[config.mk]
export PLATFORM = ihp-sg13g2
export DESIGN_NAME = pc_fetch_unit
export DESIGN_NICKNAME = d
export VERILOG_FILES = /design/src/rtl/pc_fetch_pkg.sv /design/src/rtl/fetch_fifo.sv /design/src/rtl/pc_fetch_unit.sv
export SDC_FILE = /design/constraint.sdc
export NUM_CORES = 1
export LEC_CHECK = 0
export ABC_AREA = 1
export BUFFER_PORTS_ARGS = -buffer_cell sg13g2_buf_2
export CORE_MARGIN = 20
export CORE_UTILIZATION = 60
export CTS_BUF_LIST = sg13g2_buf_8
export CTS_CLUSTER_SIZE = 4
export DETAILED_ROUTE_END_ITERATION = 7
export PLACE_DENSITY_LB_ADDON = 0.05
export SLEW_MARGIN = 5
export SYNTH_ARGS = -nofsm -noshare
export SYNTH_HDL_FRONTEND = slang
export SYNTH_SLANG_ARGS = --single-unit
[constraint.sdc]
create_clock -name clk -period 3.8 [get_ports clk]
set_input_delay 0.38 -clock clk [delete_from_list [all_inputs] [get_ports clk]]
set_output_delay 0.38 -clock clk [all_outputs]
set_load 0.01 [all_outputs]
[src/rtl/pc_fetch_pkg.sv]
// ============================================================================
// Module   : pc_fetch_pkg
// Brief    : Shared widths, PC increment and fetch-queue entry type.
// Revision : 1.0 - initial release
// ============================================================================
`default_nettype none

package pc_fetch_pkg;

    localparam int INSTR_W = 32;
    localparam int ADDR_W  = 32;

    localparam logic [ADDR_W-1:0] PC_INC     = 32'd4;
    localparam logic [ADDR_W-1:0] ALIGN_MASK = 32'hFFFF_FFFC;

    typedef struct packed {
        logic [ADDR_W-1:0]  pc;
        logic [INSTR_W-1:0] instr;
    } fetch_entry_t;

endpackage

`default_nettype wire

[src/rtl/fetch_fifo.sv]
// ============================================================================
// Module   : fetch_fifo
// Brief    : Small FIFO of fetched {pc, instr} entries with flush.
// Revision : 1.0 - initial release
// ============================================================================
`default_nettype none

module fetch_fifo
    import pc_fetch_pkg::*;
#(
    parameter int DEPTH = 2
) (
    input  logic                         clk,
    input  logic                         reset,
    input  logic                         push,
    input  logic                         pop,
    input  logic                         flush,
    input  fetch_entry_t                 wr_entry,
    output fetch_entry_t                 rd_entry,
    output logic [$clog2(DEPTH+1)-1:0]   count
);

    localparam int PTR_W = $clog2(DEPTH);
    localparam int CNT_W = $clog2(DEPTH+1);

    fetch_entry_t       r_mem [DEPTH];
    logic [PTR_W-1:0]   r_head;
    logic [PTR_W-1:0]   r_tail;
    logic [CNT_W-1:0]   r_count;

    logic               w_empty;
    logic               w_full;
    logic               w_do_pop;
    logic               w_do_push;

    assign w_empty   = (r_count == '0);
    assign w_full    = (r_count == CNT_W'(DEPTH));
    // Guarded locally so a misbehaving caller can never overflow/underflow.
    assign w_do_pop  = pop && !w_empty;
    assign w_do_push = push && (!w_full || w_do_pop);

    always_ff @(posedge clk) begin
        if (reset || flush) begin
            r_head  <= '0;
            r_tail  <= '0;
            r_count <= '0;
        end else begin
            if (w_do_push) begin
                r_tail <= r_tail + PTR_W'(1);
            end
            if (w_do_pop) begin
                r_head <= r_head + PTR_W'(1);
            end
            unique case ({w_do_push, w_do_pop})
                2'b10:   r_count <= r_count + CNT_W'(1);
                2'b01:   r_count <= r_count - CNT_W'(1);
                default: r_count <= r_count;
            endcase
        end
    end

    always_ff @(posedge clk) begin
        if (w_do_push && !flush && !reset) begin
            r_mem[r_tail] <= wr_entry;
        end
    end

    assign rd_entry = w_empty ? '0 : r_mem[r_head];
    assign count    = r_count;

endmodule

`default_nettype wire

[src/rtl/pc_fetch_unit.sv]
// ============================================================================
// Module   : pc_fetch_unit
// Brief    : PC register with redirect handling feeding a fetch queue.
// Revision : 1.0 - initial release
// ============================================================================
`default_nettype none

module pc_fetch_unit
    import pc_fetch_pkg::*;
#(
    parameter logic [31:0] RESET_PC = 32'h0000_0000,
    parameter int          DEPTH    = 2
) (
    input  logic                clk,
    input  logic                reset,
    output logic [ADDR_W-1:0]   imem_addr,
    input  logic [INSTR_W-1:0]  imem_data,
    input  logic                redirect_valid,
    input  logic [ADDR_W-1:0]   redirect_pc,
    output logic                out_valid,
    input  logic                out_ready,
    output logic [INSTR_W-1:0]  out_instr,
    output logic [ADDR_W-1:0]   out_pc
);

    localparam int CNT_W = $clog2(DEPTH+1);

    logic [ADDR_W-1:0]  r_pc;
    logic [CNT_W-1:0]   w_count;
    logic               w_pop;
    logic               w_push;
    fetch_entry_t       w_wr_entry;
    fetch_entry_t       w_head;

    assign w_pop  = out_valid && out_ready;
    // A redirect suppresses the push of the wrong-path word fetched this cycle.
    assign w_push = !redirect_valid && ((w_count != CNT_W'(DEPTH)) || w_pop);

    always_ff @(posedge clk) begin
        if (reset) begin
            r_pc <= RESET_PC & ALIGN_MASK;
        end else if (redirect_valid) begin
            r_pc <= redirect_pc & ALIGN_MASK;
        end else if (w_push) begin
            r_pc <= r_pc + PC_INC;
        end
    end

    assign w_wr_entry.pc    = r_pc;
    assign w_wr_entry.instr = imem_data;

    fetch_fifo #(
        .DEPTH    (DEPTH)
    ) u_fetch_fifo (
        .clk      (clk),
        .reset    (reset),
        .push     (w_push),
        .pop      (w_pop),
        .flush    (redirect_valid),
        .wr_entry (w_wr_entry),
        .rd_entry (w_head),
        .count    (w_count)
    );

    assign imem_addr = r_pc;
    assign out_valid = (w_count != '0);
    assign out_instr = w_head.instr;
    assign out_pc    = w_head.pc;

endmodule

`default_nettype wire

==> results of run 1 <==
stage by stage:
step	instances	hold WS, ns
6_report	1294	0.259
5_1_grt	1294	0.238
4_1_cts	1294	0.242
3_5_place_dp	1244	0.273
3_3_place_gp	1244	0.272
2_1_floorplan	1071	0.263
state kept, by name, indices dropped and copies added (netlist names), named ones only:
register,count
u_fetch_fifo.count,2
u_fetch_fifo.r_head,1
u_fetch_fifo.r_mem,124
u_fetch_fifo.r_tail,1
imem_addr,30
worst min path at each step:
stage,from,endpoint,slack (ns),depth (start not counted)
finish,redirect_pc[9],imem_addr[9]$_SDFFE_PP0P_,0.26,3
global route,redirect_pc[9],imem_addr[9]$_SDFFE_PP0P_,0.24,3
CTS,redirect_pc[9],imem_addr[9]$_SDFFE_PP0P_,0.24,3
detailed placement,u_fetch_fifo.r_head$_SDFFE_PP0P_,flip-flop,0.27,1
global placement,u_fetch_fifo.r_head$_SDFFE_PP0P_,flip-flop,0.27,1
floorplan,u_fetch_fifo.r_head$_SDFFE_PP0P_,flip-flop,0.26,1
layer usage:
metal   global-route usage (%)  share of wire, %  up-vias
Metal5                       0                 0        -
Metal4                       0               1.4        0
Metal3                    16.3                45      116
Metal2                    24.9                53     2968
Metal1                       -                 -     3716
area by class of cell:
type                            count  area [µm²]  area share [%]
Clock buffer                       49        1160            6.54
Inverter                          142         773            4.37
Multi-Input combinational cell    542        4750            26.9
Clock inverter                      1        5.44          0.0308
Timing Repair Buffer              238        2010            11.4
Tie cell                          163        1180            6.70
Sequential cell                   159        7790            44.1
power groups by stage:
stage	sequential, mW	clock [mW]	combinational [mW]
after floorplan	2.63	0	0.215
after global routing	2.65	1.52	0.386
after detailed placement	2.65	0	0.329
after CTS	2.64	1.45	0.334
after global placement	2.64	0	0.315
final	2.64	1.44	0.336
worst register-to-register path, stage by stage (launching register included):
cell,delay (ns)
dfrbpq_1,0.25
nand3_1,0.25
nor3_2,0.15
nand4_1,0.23
nor3_2,0.17
nand4_1,0.33
nor3_2,0.20
nand4_1,0.25
nor3_2,0.21
nand3_1,0.16
nand2_1,0.06
nand3_1,0.10
a21oi_2,0.07
kinds of logic after synthesis:
logic type / count (synthesis) / synth area share (%)
compound gates: 319 / 21.4
simple gates: 216 / 12.2
buf+inv: 207 / 9.18
flops: 159 / 56.4
xor+xnor: 7 / 0.735
other cells: 2 / 0.105
layout by cell type (no fill, tap or decap):
master	synthesis	final
buf_2	1	158
tielo	1	4
nor3_1	2	2
dfrbpq_1	159	159
buf_1	61	80
a22oi_1	24	24
buf_8	0	49
a21oi_2	2	2
nor3_2	4	4
o21ai_1	197	197
nor2b_1	2	2
a221oi_1	2	2
xor2_1	1	1
inv_1	142	143
a21oi_1	94	94
xnor2_1	6	6
nand3_1	31	31
nand4_1	4	4
nand2b_1	3	3
nor2_1	12	12
nand2_1	158	158
tiehi	1	159
==> impl_summary.log, run 1 <==
[metrics] Final Total Pwr: 4.41 mW
[metrics] number of pins exceeding their max-slew limit in the final report: 0
[metrics] filler cell count: between 900 and 1000
[metrics] antenna cells: 0
[metrics] HPWL after detailed placement: between 20 and 25 mm
[metrics] placement-stage cell area: 0.0165 mm²
[metrics] clk slew on worst S/H paths: approximately 0.020 ns
[metrics] register area share after synthesis: a little under three fifths
[metrics] power dissipated by switching net loads: 0.777 mW
[metrics] first-pass detailed-route iteration total: 5
[metrics] clock root cell: buf_8
[metrics] Setup CP Type: reg -> reg
[metrics] antenna violations before repair: 0
[metrics] P_leak: 393 nW
[metrics] peak fanout along the critical path: 6
[metrics] failing checks: max-fanout violations
[metrics] number of buffers inserted by hold repair at cts: 0
[metrics] largest net degree at the start of global routing: 17
[metrics] final setup violation count: 0
[metrics] leading cell types by total area after synthesis: dfrbpq_1, o21ai_1, nand2_1, a21oi_1, inv_1
[metrics] Initial Utilization: 62.0%
[metrics] critical path's largest stage delay: ~0.33 ns
[metrics] number of instances in the synthesized netlist: 910
[metrics] cell count along the critical path: 12
[metrics] type of the tightest min-delay check: in -> reg
[metrics] max-slew headroom at the worst pin: 84.3%
[metrics] ratio of total power to cell area: 249 mW/mm²
[metrics] buffers inserted during post-CTS setup optimization: 0
[metrics] worst reg2reg path startpoint: imem_addr[3]$_SDFFE_PP0P_
[metrics] clock sink total: between 150 and 200
[metrics] portion of total power attributed to the clock network: between 30% and 40%
[metrics] Metal4 wire length: a little under 400 µm
[metrics] total number of vias: just under 7000
[metrics] clock buffers created by TritonCTS: just under 50
[metrics] Yosys warnings: 1
[metrics] Flop pwr share: 59.8%
[metrics] Max stage delay cell, worst path: nand4_1
[metrics] Post-Syn Area: about 0.014 mm²
[metrics] most frequent cells after synthesis: o21ai_1, dfrbpq_1, nand2_1
[metrics] Net count, final: ~1400
[metrics] overall global routing resource usage: 10.1%
[metrics] RSZ-0062 raised after global routing: false
[metrics] WL Metal2: between 10 and 15 mm
[metrics] final cycle utilization of the critical path: 67.1%
[metrics] worst slack at placement: ~1.3 ns
[metrics] most frequent cell after synthesis: o21ai_1
[metrics] share of post-route cells with drive strength above 1: between 10% and 20%
[metrics] Top Family by Delay on Critical Path: simple AND/OR/NAND/NOR gates
[metrics] IO buf count: about 160
[metrics] Worst path most repeated cell: nor3_2
[metrics] Switching Fraction: between 15 and 20%
[metrics] Comb pwr share: under 10%
[metrics] post-synth cell types: 22
[metrics] routed length per instance: between 20 and 25 µm
[metrics] number of design-rule violations left by the first detailed-router iteration: between 300 and 400
[metrics] number of resized instances in the post-cts repair step: 0
[metrics] IR drop worst, VDD: 3.70 mV
[metrics] gp weighted congestion: about 0.57
[metrics] number of global-route vias before repair: roughly 7000
[metrics] cell type with the largest total area after synthesis: dfrbpq_1
[metrics] number of cells on the worst reg-to-reg path: 12
[metrics] post-detailed-route count of antenna-violating nets: 0
[metrics] number of rows created at floorplan: 39
[metrics] arrival time of data at the critical path endpoint: about 2.7 ns
[metrics] clock network latency to the later pin of the worst-skew pair: roughly 0.30 ns
[metrics] maximum clock frequency: just under 400 MHz
[metrics] Post-Layout Inst Area: between 0.015 and 0.02 mm²
[metrics] clock period minus worst slack: about 2.6 ns
[metrics] end of the worst register-to-register path: imem_addr[31]$_SDFFE_PP0P_
[metrics] DRC violation count after routing: 0
[metrics] internal power contribution: ~3.6 mW
[metrics] Core Util, Final: between 70% and 80%
[metrics] list of cells traversed by the critical path: nand3_1 -> nor3_2 -> nand4_1 -> nor3_2 -> nand4_1 -> nor3_2 -> nand4_1 -> nor3_2 -> nand3_1 -> nand2_1 -> nand3_1 -> a21oi_2
[metrics] Max Clock Skew: between 0.007 and 0.008 ns
[metrics] number of max-fanout violations in the final report: 1
[metrics] CP Launch Point: imem_addr[3]$_SDFFE_PP0P_
[metrics] CTS tree: done
[metrics] Worst Path Buf+Inv: 0
[metrics] max-capacitance violation count: 0
[metrics] fraction of post-synthesis cell area in the top cell type by area: a little under three fifths
[metrics] capture point of the critical path: imem_addr[31]$_SDFFE_PP0P_
[metrics] Worst Setup End Kind: flip-flop
[metrics] global-route wire length before repair: 43.2 mm
[metrics] post-route setup slack: ~1.2 ns
[metrics] Via density: between 5 and 6
[metrics] mean cell area of the mapped netlist: 15.2 µm²
[metrics] CORE AREA: between 0.02 and 0.025 mm²
[metrics] sum of negative setup slack: 0 ns
[metrics] global route total overflow: 0
[metrics] die width: between 150 and 200 µm
[metrics] area growth from synthesis to final layout: 27.8%
[metrics] number of ports placed on the die boundary: roughly 170
[metrics] outcome: finished with violations
[metrics] data required time at the worst endpoint: around 4 ns
[metrics] TAP cells: 0
[metrics] number of register bits inferred by synthesis: 159
[metrics] flip-flop cell with the highest count after synthesis: dfrbpq_1
[metrics] total wire length after detailed routing: around 28 mm
[metrics] number of levels the H-tree was split into: 5
[metrics] R2R Setup Slk: approximately 1.2 ns
[metrics] CTS max path bufs: 3
[metrics] Least-Margin Pin Slew: 0.394 ns
[metrics] kind of launch point of the worst setup path: flip-flop
[metrics] Die Height: 192 µm
[metrics] Hold Vio Cnt, Final: 0
[metrics] wire length on Metal3: around 12 mm
[metrics] Die Footprint: 0.0368 mm²
No activity file was read; power rests on OpenSTA's default activity.
==> run 2: changes to the inputs <==
- CORE_UTILIZATION: 60 -> 51
- clock period: 3.8 -> 2.1 ns (I/O delays scaled with it)
==> run 2 against run 1 <==
  * Sequential share of layout area decreased by 0.84 points
  * Setup slack worse by 1.3 ns
  * The flow finishes with violations (max-fanout violations, negative setup slack)
  * Maximum frequency increased by 21%
  * Register-to-register slack got worse by 1.3 ns
  * Core utilization down 10 points
  * Combinational power rose by 83%
  * Critical endpoint is now imem_addr[30]$_SDFFE_PP0P_
==> impl_summary.log, run 2 (same netlist as run 1, synthesis figures left out) <==
[metrics] outcome: finished with violations
[metrics] failing checks: max-fanout violations, negative setup slack
[metrics] post-detailed-route count of antenna-violating nets: 0 (unchanged)
[metrics] Max Clock Skew: 0.00576 ns (-0.00143 ns)
[metrics] antenna cells: 0 (unchanged)
[metrics] largest reg by FF count: u_fetch_fifo.r_mem
[metrics] die width: 205 µm (+6.7%)
[metrics] P_leak: 599 nW (+52%)
[metrics] Least-Margin Pin Slew: 0.553 ns (+0.159 ns)
[metrics] Die Footprint: 0.0419 mm² (+14%)
[metrics] final cycle utilization of the critical path: 101% (+34 points)
[metrics] number of levels the H-tree was split into: 5 (unchanged)
[metrics] Net count, final: 1400 (+2.7%)
[metrics] launch instance of the worst min-delay path: imem_data[5]
[metrics] number of ports placed on the die boundary: 165 (unchanged)
[metrics] CTS tree: done
[metrics] number of cells on the worst reg-to-reg path: 14 (+2)
[metrics] R2R Setup Slk: -0.01 ns (-1.26 ns)
[metrics] worst-case hold path end point: u_fetch_fifo.r_mem[0][5]$_DFFE_PP_
[metrics] data required time at the worst endpoint: 2.28 ns (-1.70 ns)
[metrics] max-slew headroom at the worst pin: 78.0% (-6.3 points)
[metrics] Worst Setup End Kind: flip-flop
[metrics] IR drop worst, VDD: 8.55 mV (+130%)
[metrics] IO buf count: 158 (unchanged)
[metrics] filler cell count: 1336 (+36%)
[metrics] number of rows created at floorplan: 42 (+7.7%)
[metrics] number of max-fanout violations in the final report: 1 (unchanged)
[metrics] Post-Layout Inst Area: 0.0180 mm² (+2.0%)
[metrics] post-route setup slack: -0.0138 ns (-1.26 ns)
[metrics] first-pass detailed-route iteration total: 4 (-1)
[metrics] gp weighted congestion: 0.568 (+0.44%)
[metrics] HPWL after detailed placement: 22.3 mm (+4.2%)
[metrics] arrival time of data at the critical path endpoint: 2.29 ns (-0.44 ns)
[metrics] end of the worst register-to-register path: imem_addr[30]$_SDFFE_PP0P_
[metrics] ratio of total power to cell area: 443 mW/mm² (+78%)
[metrics] total number of vias: 6805 (+0.074%)
[metrics] commonest cells after routing, fill and taps aside: o21ai_1, buf_2, tiehi, nand2_1, dfrbpq_1
[metrics] area growth from synthesis to final layout: 30.4%
[metrics] number of pins exceeding their max-slew limit in the final report: 0 (unchanged)
[metrics] WHS Path Cells: 3 (unchanged)
[metrics] placement-stage cell area: 0.0168 mm² (+1.7%)
[metrics] clock buffers created by TritonCTS: 49 (unchanged)
[metrics] clock network latency to the later pin of the worst-skew pair: 0.31 ns (about the same)
[metrics] antenna violations before repair: 0 (unchanged)
[metrics] number of design-rule violations left by the first detailed-router iteration: 224 (-42%)
[metrics] WHS: 0.0971 ns (-0.161 ns)
[metrics] global route total overflow: 0 (unchanged)
[metrics] CTS max path bufs: 3 (unchanged)
[metrics] maximum clock frequency: 473 MHz (+21%)
[metrics] number of flip-flops in the largest register: 124 (unchanged)
[metrics] Via density: 5.11 (-2.7%)
[metrics] total wire length after detailed routing: 28.5 mm (+3.7%)
[metrics] TAP cells: 0 (unchanged)
[metrics] RSZ-0062 raised after global routing: true
[metrics] number of global-route vias before repair: 7151 (+2.6%)
[metrics] clock sink total: 159 (unchanged)
[metrics] clock period minus worst slack: 2.11 ns (-0.437 ns)
[metrics] worst reg2reg path startpoint: imem_addr[4]$_SDFFE_PP0P_
[metrics] routed length per instance: 21.4 µm (+0.81%)
[metrics] Setup CP Type: reg -> reg
[metrics] DRC violation count after routing: 0 (unchanged)
[metrics] global-route wire length before repair: 44.8 mm (+3.7%)
[metrics] overall global routing resource usage: 9.11% (-0.95 points)
[metrics] largest net degree at the start of global routing: 17 (unchanged)
[metrics] CORE AREA: 0.0261 mm² (+17%)
[metrics] clock root cell: buf_8
[metrics] Die Height: 205 µm (+6.7%)
[metrics] number of buffers inserted by hold repair at cts: 0 (unchanged)
[metrics] share of post-route cells with drive strength above 1: 17.6% (+1.1 points)
[metrics] max-capacitance violation count: 0 (unchanged)
[metrics] clk slew on worst S/H paths: 0.03 ns (about the same)
[metrics] final setup violation count: 2 (+2)
[metrics] Initial Utilization: 53.0% (-9.0 points)
[metrics] peak fanout along the critical path: 6 (unchanged)
[metrics] kind of launch point of the worst setup path: flip-flop
[metrics] Hold Vio Cnt, Final: 0 (unchanged)
[metrics] commonest non-fill, non-tap cell in the layout: o21ai_1
[metrics] type of the tightest min-delay check: in -> reg
[metrics] worst slack at placement: -0.0396 ns (-1.36 ns)
==> run 2: cell count changes in the layout (fill, tap and decap cells not counted) <==
cell,before,now
buf_1,80,101
buf_2,158,171
buf_8,49,52
dfrbpq_1,159,157
dfrbpq_2,0,2
inv_1,143,141
inv_2,0,2
nand2_1,158,157
nand2_2,0,1
==> run 2: layout make-up <==
| class | instances | area [µm²] | area share [%] |
|---|---|---|---|
| inverters | 142 | 777 | 4.31 |
| multi-input cells | 542 | 4750 | 26.4 |
| clock buffers | 49 | 1160 | 6.41 |
| repair buffers | 275 | 2360 | 13.1 |
| clock inverters | 1 | 5.44 | 0.0302 |
| tie cells | 163 | 1180 | 6.56 |
| flip-flops and latches | 159 | 7790 | 43.2 |
==> run 2: worst max path at each step <==
stage | startpoint | end | slack (ns)
2_1_floorplan | imem_addr[3]$_SDFFE_PP0P_ | imem_addr[30]$_SDFFE_PP0P_ | 0.14
3_3_place_gp | imem_addr[2]$_SDFFE_PP0P_ | imem_addr[30]$_SDFFE_PP0P_ | 0.03
3_5_place_dp | imem_addr[2]$_SDFFE_PP0P_ | imem_addr[30]$_SDFFE_PP0P_ | -0.04
4_1_cts | imem_addr[2]$_SDFFE_PP0P_ | imem_addr[30]$_SDFFE_PP0P_ | 0.01
5_1_grt | imem_addr[4]$_SDFFE_PP0P_ | imem_addr[31]$_SDFFE_PP0P_ | -0.13
6_report | imem_addr[4]$_SDFFE_PP0P_ | imem_addr[30]$_SDFFE_PP0P_ | -0.01
==> run 2: through the flow <==
| step | std cells | setup TNS, ns | utilization (%) | power, mW |
|---|---|---|---|---|
| 6_report | 1331 | -0.0174 | 69.1 | 7.99 |
| 5_1_grt | 1331 | -0.479 | 69.1 | 8.29 |
| 4_1_cts | 1325 | 0 | 68.9 | 8.02 |
| 3_5_place_dp | 1273 | -0.0670 | 64.4 | 5.41 |
| 3_3_place_gp | 1272 | 0 | 64.4 | 5.38 |
| 2_1_floorplan | 1071 | 0 | - | 5.15 |
==> run 2: what timing repair did <==
action                     in CTS  in global routing
resized for setup               0                  5
setup endpoints to repair       2                  7
setup buffers                   2                  6
pin swaps                       1                  8
==> run 2: power by group <==
group	internal [mW]	switching [mW]
Sequential	4.63	0.139
Combinational	0.244	0.370
Clock	1.71	0.899
==> run 2: layer usage <==
layer   GRT usage (%)  routed length [µm]  up-vias
Metal3           15.5               13400       51
Metal5              0                   0        -
Metal2           21.5               14800     2968
Metal4              0                 321        0
Metal1              -                   -     3786
==> run 2: worst max-delay path, stage by stage (launching register included) <==
cell and delay (ns):
dfrbpq_2 0.19, nand3_1 0.11, nor3_2 0.16, nand4_1 0.11, buf_2 0.11, nor3_2 0.14, nand4_1 0.12, buf_2 0.11
nor3_2 0.16, nand4_1 0.19, nor3_2 0.21, nand3_1 0.13, nand2_1 0.05, nand3_1 0.09, a21oi_2 0.07
==> run 3: changes to the inputs <==
- ABC_AREA: 1 -> unset
==> run 3 against run 2 <==
  * The flow finishes with violations (max-fanout violations)
  * Clock skew fell by 0.0010 ns
  * Sequential power up 3%
  * Sequential share of layout area rose by 0.51 points
  * Maximum frequency increased by 24%
  * Setup slack improved by 0.41 ns
  * Clock power hardly changed
  * Non-clock buffer count shrank 48
  * Critical path type unchanged
  * Critical endpoint is now imem_addr[26]$_SDFFE_PP0P_
==> impl_summary.log, run 3 <==
[metrics] outcome: finished with violations
[metrics] failing checks: max-fanout violations
[metrics] TAP cells: 0 (unchanged)
[metrics] overall global routing resource usage: 8.80% (-0.31 points)
[metrics] number of resized instances in the post-cts repair step: 0 (unchanged)
[metrics] buffers inserted during post-CTS setup optimization: 0 (-2)
[metrics] IO buf count: 158 (unchanged)
[metrics] first-pass detailed-route iteration total: 4 (unchanged)
[metrics] RSZ-0062 raised after global routing: false
[metrics] CTS tree: done
[metrics] area growth from synthesis to final layout: 24.9%
[metrics] number of design-rule violations left by the first detailed-router iteration: 258 (+15%)
[metrics] Least-Margin Pin Slew: 0.478 ns (-0.0746 ns)
[metrics] Initial Utilization: 52.6% (-0.40 points)
[metrics] routed length per instance: 25.7 µm (+20%)
[metrics] antenna cells: 0 (unchanged)
[metrics] number of rows created at floorplan: 43 (+2.4%)
[metrics] most frequent cell after synthesis: dfrbpq_1
[metrics] ratio of total power to cell area: 464 mW/mm² (+4.7%)
[metrics] IR drop worst, VDD: 5.33 mV (-38%)
[metrics] clock period minus worst slack: 1.71 ns (-0.406 ns)
[metrics] arrival time of data at the critical path endpoint: 1.88 ns (-0.41 ns)
[metrics] total number of vias: 5885 (-14%)
[metrics] list of cells traversed by the critical path: nand3_1 -> or4_1 -> buf_2 -> buf_1 -> nor4_1 -> xnor2_1 -> a21oi_1
[metrics] Setup CP Type: reg -> reg
[metrics] Yosys warnings: 1 (unchanged)
[metrics] R2R Setup Slk: 0.39 ns (+0.41 ns)
[metrics] peak fanout along the critical path: 8 (+2)
[metrics] worst-case hold path end point: imem_addr[9]$_SDFFE_PP0P_
[metrics] Core Util, Final: 65.8% (-3.4 points)
[metrics] largest net degree at the start of global routing: 17 (unchanged)
[metrics] global-route wire length before repair: 43.1 mm (-3.9%)
[metrics] worst reg2reg path startpoint: imem_addr[6]$_SDFFE_PP0P_
[metrics] maximum clock frequency: 586 MHz (+24%)
[metrics] fraction of post-synthesis cell area in the top cell type by area: 54.7% (-1.7 points)
[metrics] post-detailed-route count of antenna-violating nets: 0 (unchanged)
[metrics] antenna violations before repair: 0 (unchanged)
[metrics] largest reg by FF count: u_fetch_fifo.r_mem
[metrics] leading cell types by total area after synthesis: dfrbpq_1, mux2_1, a21oi_1, nand2b_1, nand2_1
[metrics] number of flip-flops in the largest register: 124 (unchanged)
[metrics] Worst Setup End Kind: flip-flop
[metrics] number of cells on the worst reg-to-reg path: 7 (-7)
[metrics] commonest cells after routing, fill and taps aside: buf_2, dfrbpq_1, tiehi, mux2_1, a21oi_1
[metrics] share of post-route cells with drive strength above 1: 21.4% (+3.9 points)
[metrics] final cycle utilization of the critical path: 81.3% (-19 points)
[metrics] CORE AREA: 0.0271 mm² (+3.9%)
[metrics] number of buffers inserted by hold repair at cts: 0 (unchanged)
[metrics] number of pins exceeding their max-slew limit in the final report: 0 (unchanged)
[metrics] gp weighted congestion: 0.545 (-4.0%)
[metrics] total wire length after detailed routing: 28.0 mm (-1.9%)
[metrics] Via density: 5.39 (+5.5%)
[metrics] Die Footprint: 0.0429 mm² (+2.5%)
[metrics] number of levels the H-tree was split into: 5 (unchanged)
[metrics] global route total overflow: 0 (unchanged)
[metrics] Post-Syn Area: 0.0142 mm² (+3.1%)
[metrics] kind of launch point of the worst setup path: flip-flop
[metrics] DRC violation count after routing: 0 (unchanged)
[metrics] Hold Vio Cnt, Final: 0 (unchanged)
[metrics] post-synth cell types: 37 (+68%)
[metrics] data required time at the worst endpoint: 2.28 ns (about the same)
[metrics] clock buffers created by TritonCTS: 49 (unchanged)
[metrics] Net count, final: 1160 (-17%)
[metrics] number of ports placed on the die boundary: 165 (unchanged)
[metrics] cell type with the largest total area after synthesis: dfrbpq_1
[metrics] max-slew headroom at the worst pin: 80.9% (+3.0 points)
[metrics] clock root cell: buf_8
[metrics] launch instance of the worst min-delay path: redirect_pc[9]
[metrics] number of register bits inferred by synthesis: 159 (unchanged)
[metrics] number of max-fanout violations in the final report: 1 (unchanged)
[metrics] register area share after synthesis: 54.7% (-1.7 points)
[metrics] end of the worst register-to-register path: imem_addr[26]$_SDFFE_PP0P_
[metrics] number of global-route vias before repair: 6368 (-11%)
[metrics] mean cell area of the mapped netlist: 19.8 µm² (+30%)
[metrics] CTS max path bufs: 3 (unchanged)
[metrics] critical path's largest stage delay: 0.37 ns (+0.16 ns)
[metrics] commonest non-fill, non-tap cell in the layout: buf_2
[metrics] clk slew on worst S/H paths: 0.03 ns (about the same)
[metrics] die width: 207 µm (+1.2%)
[metrics] final setup violation count: 0 (-2)
[metrics] Max stage delay cell, worst path: or4_1
[metrics] max-capacitance violation count: 0 (unchanged)
[metrics] number of instances in the synthesized netlist: 720 (-21%)
[metrics] Die Height: 207 µm (+1.2%)
[metrics] clock network latency to the later pin of the worst-skew pair: 0.30 ns (about the same)
[metrics] HPWL after detailed placement: 22.0 mm (-1.3%)
[metrics] Max Clock Skew: 0.00473 ns (-0.00103 ns)
[metrics] clock sink total: 159 (unchanged)
[metrics] sum of negative setup slack: 0 ns (+0.0174 ns)
[metrics] P_leak: 687 nW (+15%)
[metrics] type of the tightest min-delay check: in -> reg
[metrics] WHS Path Cells: 3 (unchanged)
[metrics] flip-flop cell with the highest count after synthesis: dfrbpq_1
[metrics] most frequent cells after synthesis: dfrbpq_1, mux2_1, a21oi_1
run 3: how the worst max path moves through the flow:
stage                                            end  depth (start not counted)                               start  slack [ns]
final                     imem_addr[26]$_SDFFE_PP0P_                          7           imem_addr[6]$_SDFFE_PP0P_        0.39
after CTS                                 out_pc[19]                          5  u_fetch_fifo.count[1]$_SDFFE_PP0P_        0.35
after global placement    imem_addr[26]$_SDFFE_PP0P_                          7           imem_addr[6]$_SDFFE_PP0P_        0.48
after global routing                       out_pc[2]                          5  u_fetch_fifo.count[1]$_SDFFE_PP0P_        0.24
after detailed placement  imem_addr[26]$_SDFFE_PP0P_                          7           imem_addr[7]$_SDFFE_PP0P_        0.41
after floorplan           imem_addr[31]$_SDFFE_PP0P_                          8           imem_addr[8]$_SDFFE_PP0P_        0.85
run 3: metrics by stage:
step / hold slack, ns / area (µm²) / power [mW] / setup WS, ns / cells
2_1_floorplan: 0.263 / 15400 / 5.40 / 0.846 / 881
3_3_place_gp: 0.275 / 16600 / 5.64 / 0.482 / 1041
3_5_place_dp: 0.283 / 16600 / 5.68 / 0.411 / 1041
4_1_cts: 0.0640 / 17800 / 8.31 / 0.346 / 1091
5_1_grt: 0.0596 / 17800 / 8.56 / 0.241 / 1091
6_report: 0.0858 / 17800 / 8.26 / 0.393 / 1091
run 3: layout make-up:
cell class              count  area (µm²)
flip-flops and latches    159        7790
repair buffers            227        1960
inverters                   9        49.0
fillers                  1332        9270
clock inverters             1        5.44
tie cells                 163        1180
multi-input cells         483        5660
clock buffers              49        1160
run 3: worst max-delay path, delay by kind of cell, from the launching register on:
kind	cells	cell delay (ns)
AO/OA/AOI/OAI	1	0.08
XOR/XNOR	1	0.14
buffers and inverters	2	0.33
flip-flops	1	0.24
AND/OR/NAND/NOR	3	0.79
run 3: cell families after synthesis:
logic type	Yosys count	synth area share, %
AOI/OAI and AO/OA	124	7.92
xor gates and xnor gates	27	2.75
buffers and inverters	76	5.48
DFF	159	54.7
muxes	119	15.2
other	2	0.102
and+or+nand+nor	213	13.9
run 3: metal layers:
layer | global-route usage [%] | vias to the layer above | routed length (µm)
Metal5 | 0 | - | 0
Metal4 | 0 | 0 | 304
Metal3 | 14.4 | 74 | 12800
Metal2 | 21.6 | 2643 | 14900
Metal1 | - | 3168 | -
run 3: where the power goes:
group          internal (mW)  switching, mW
Sequential              4.72          0.189
Clock                   1.71          0.903
Combinational          0.410          0.329
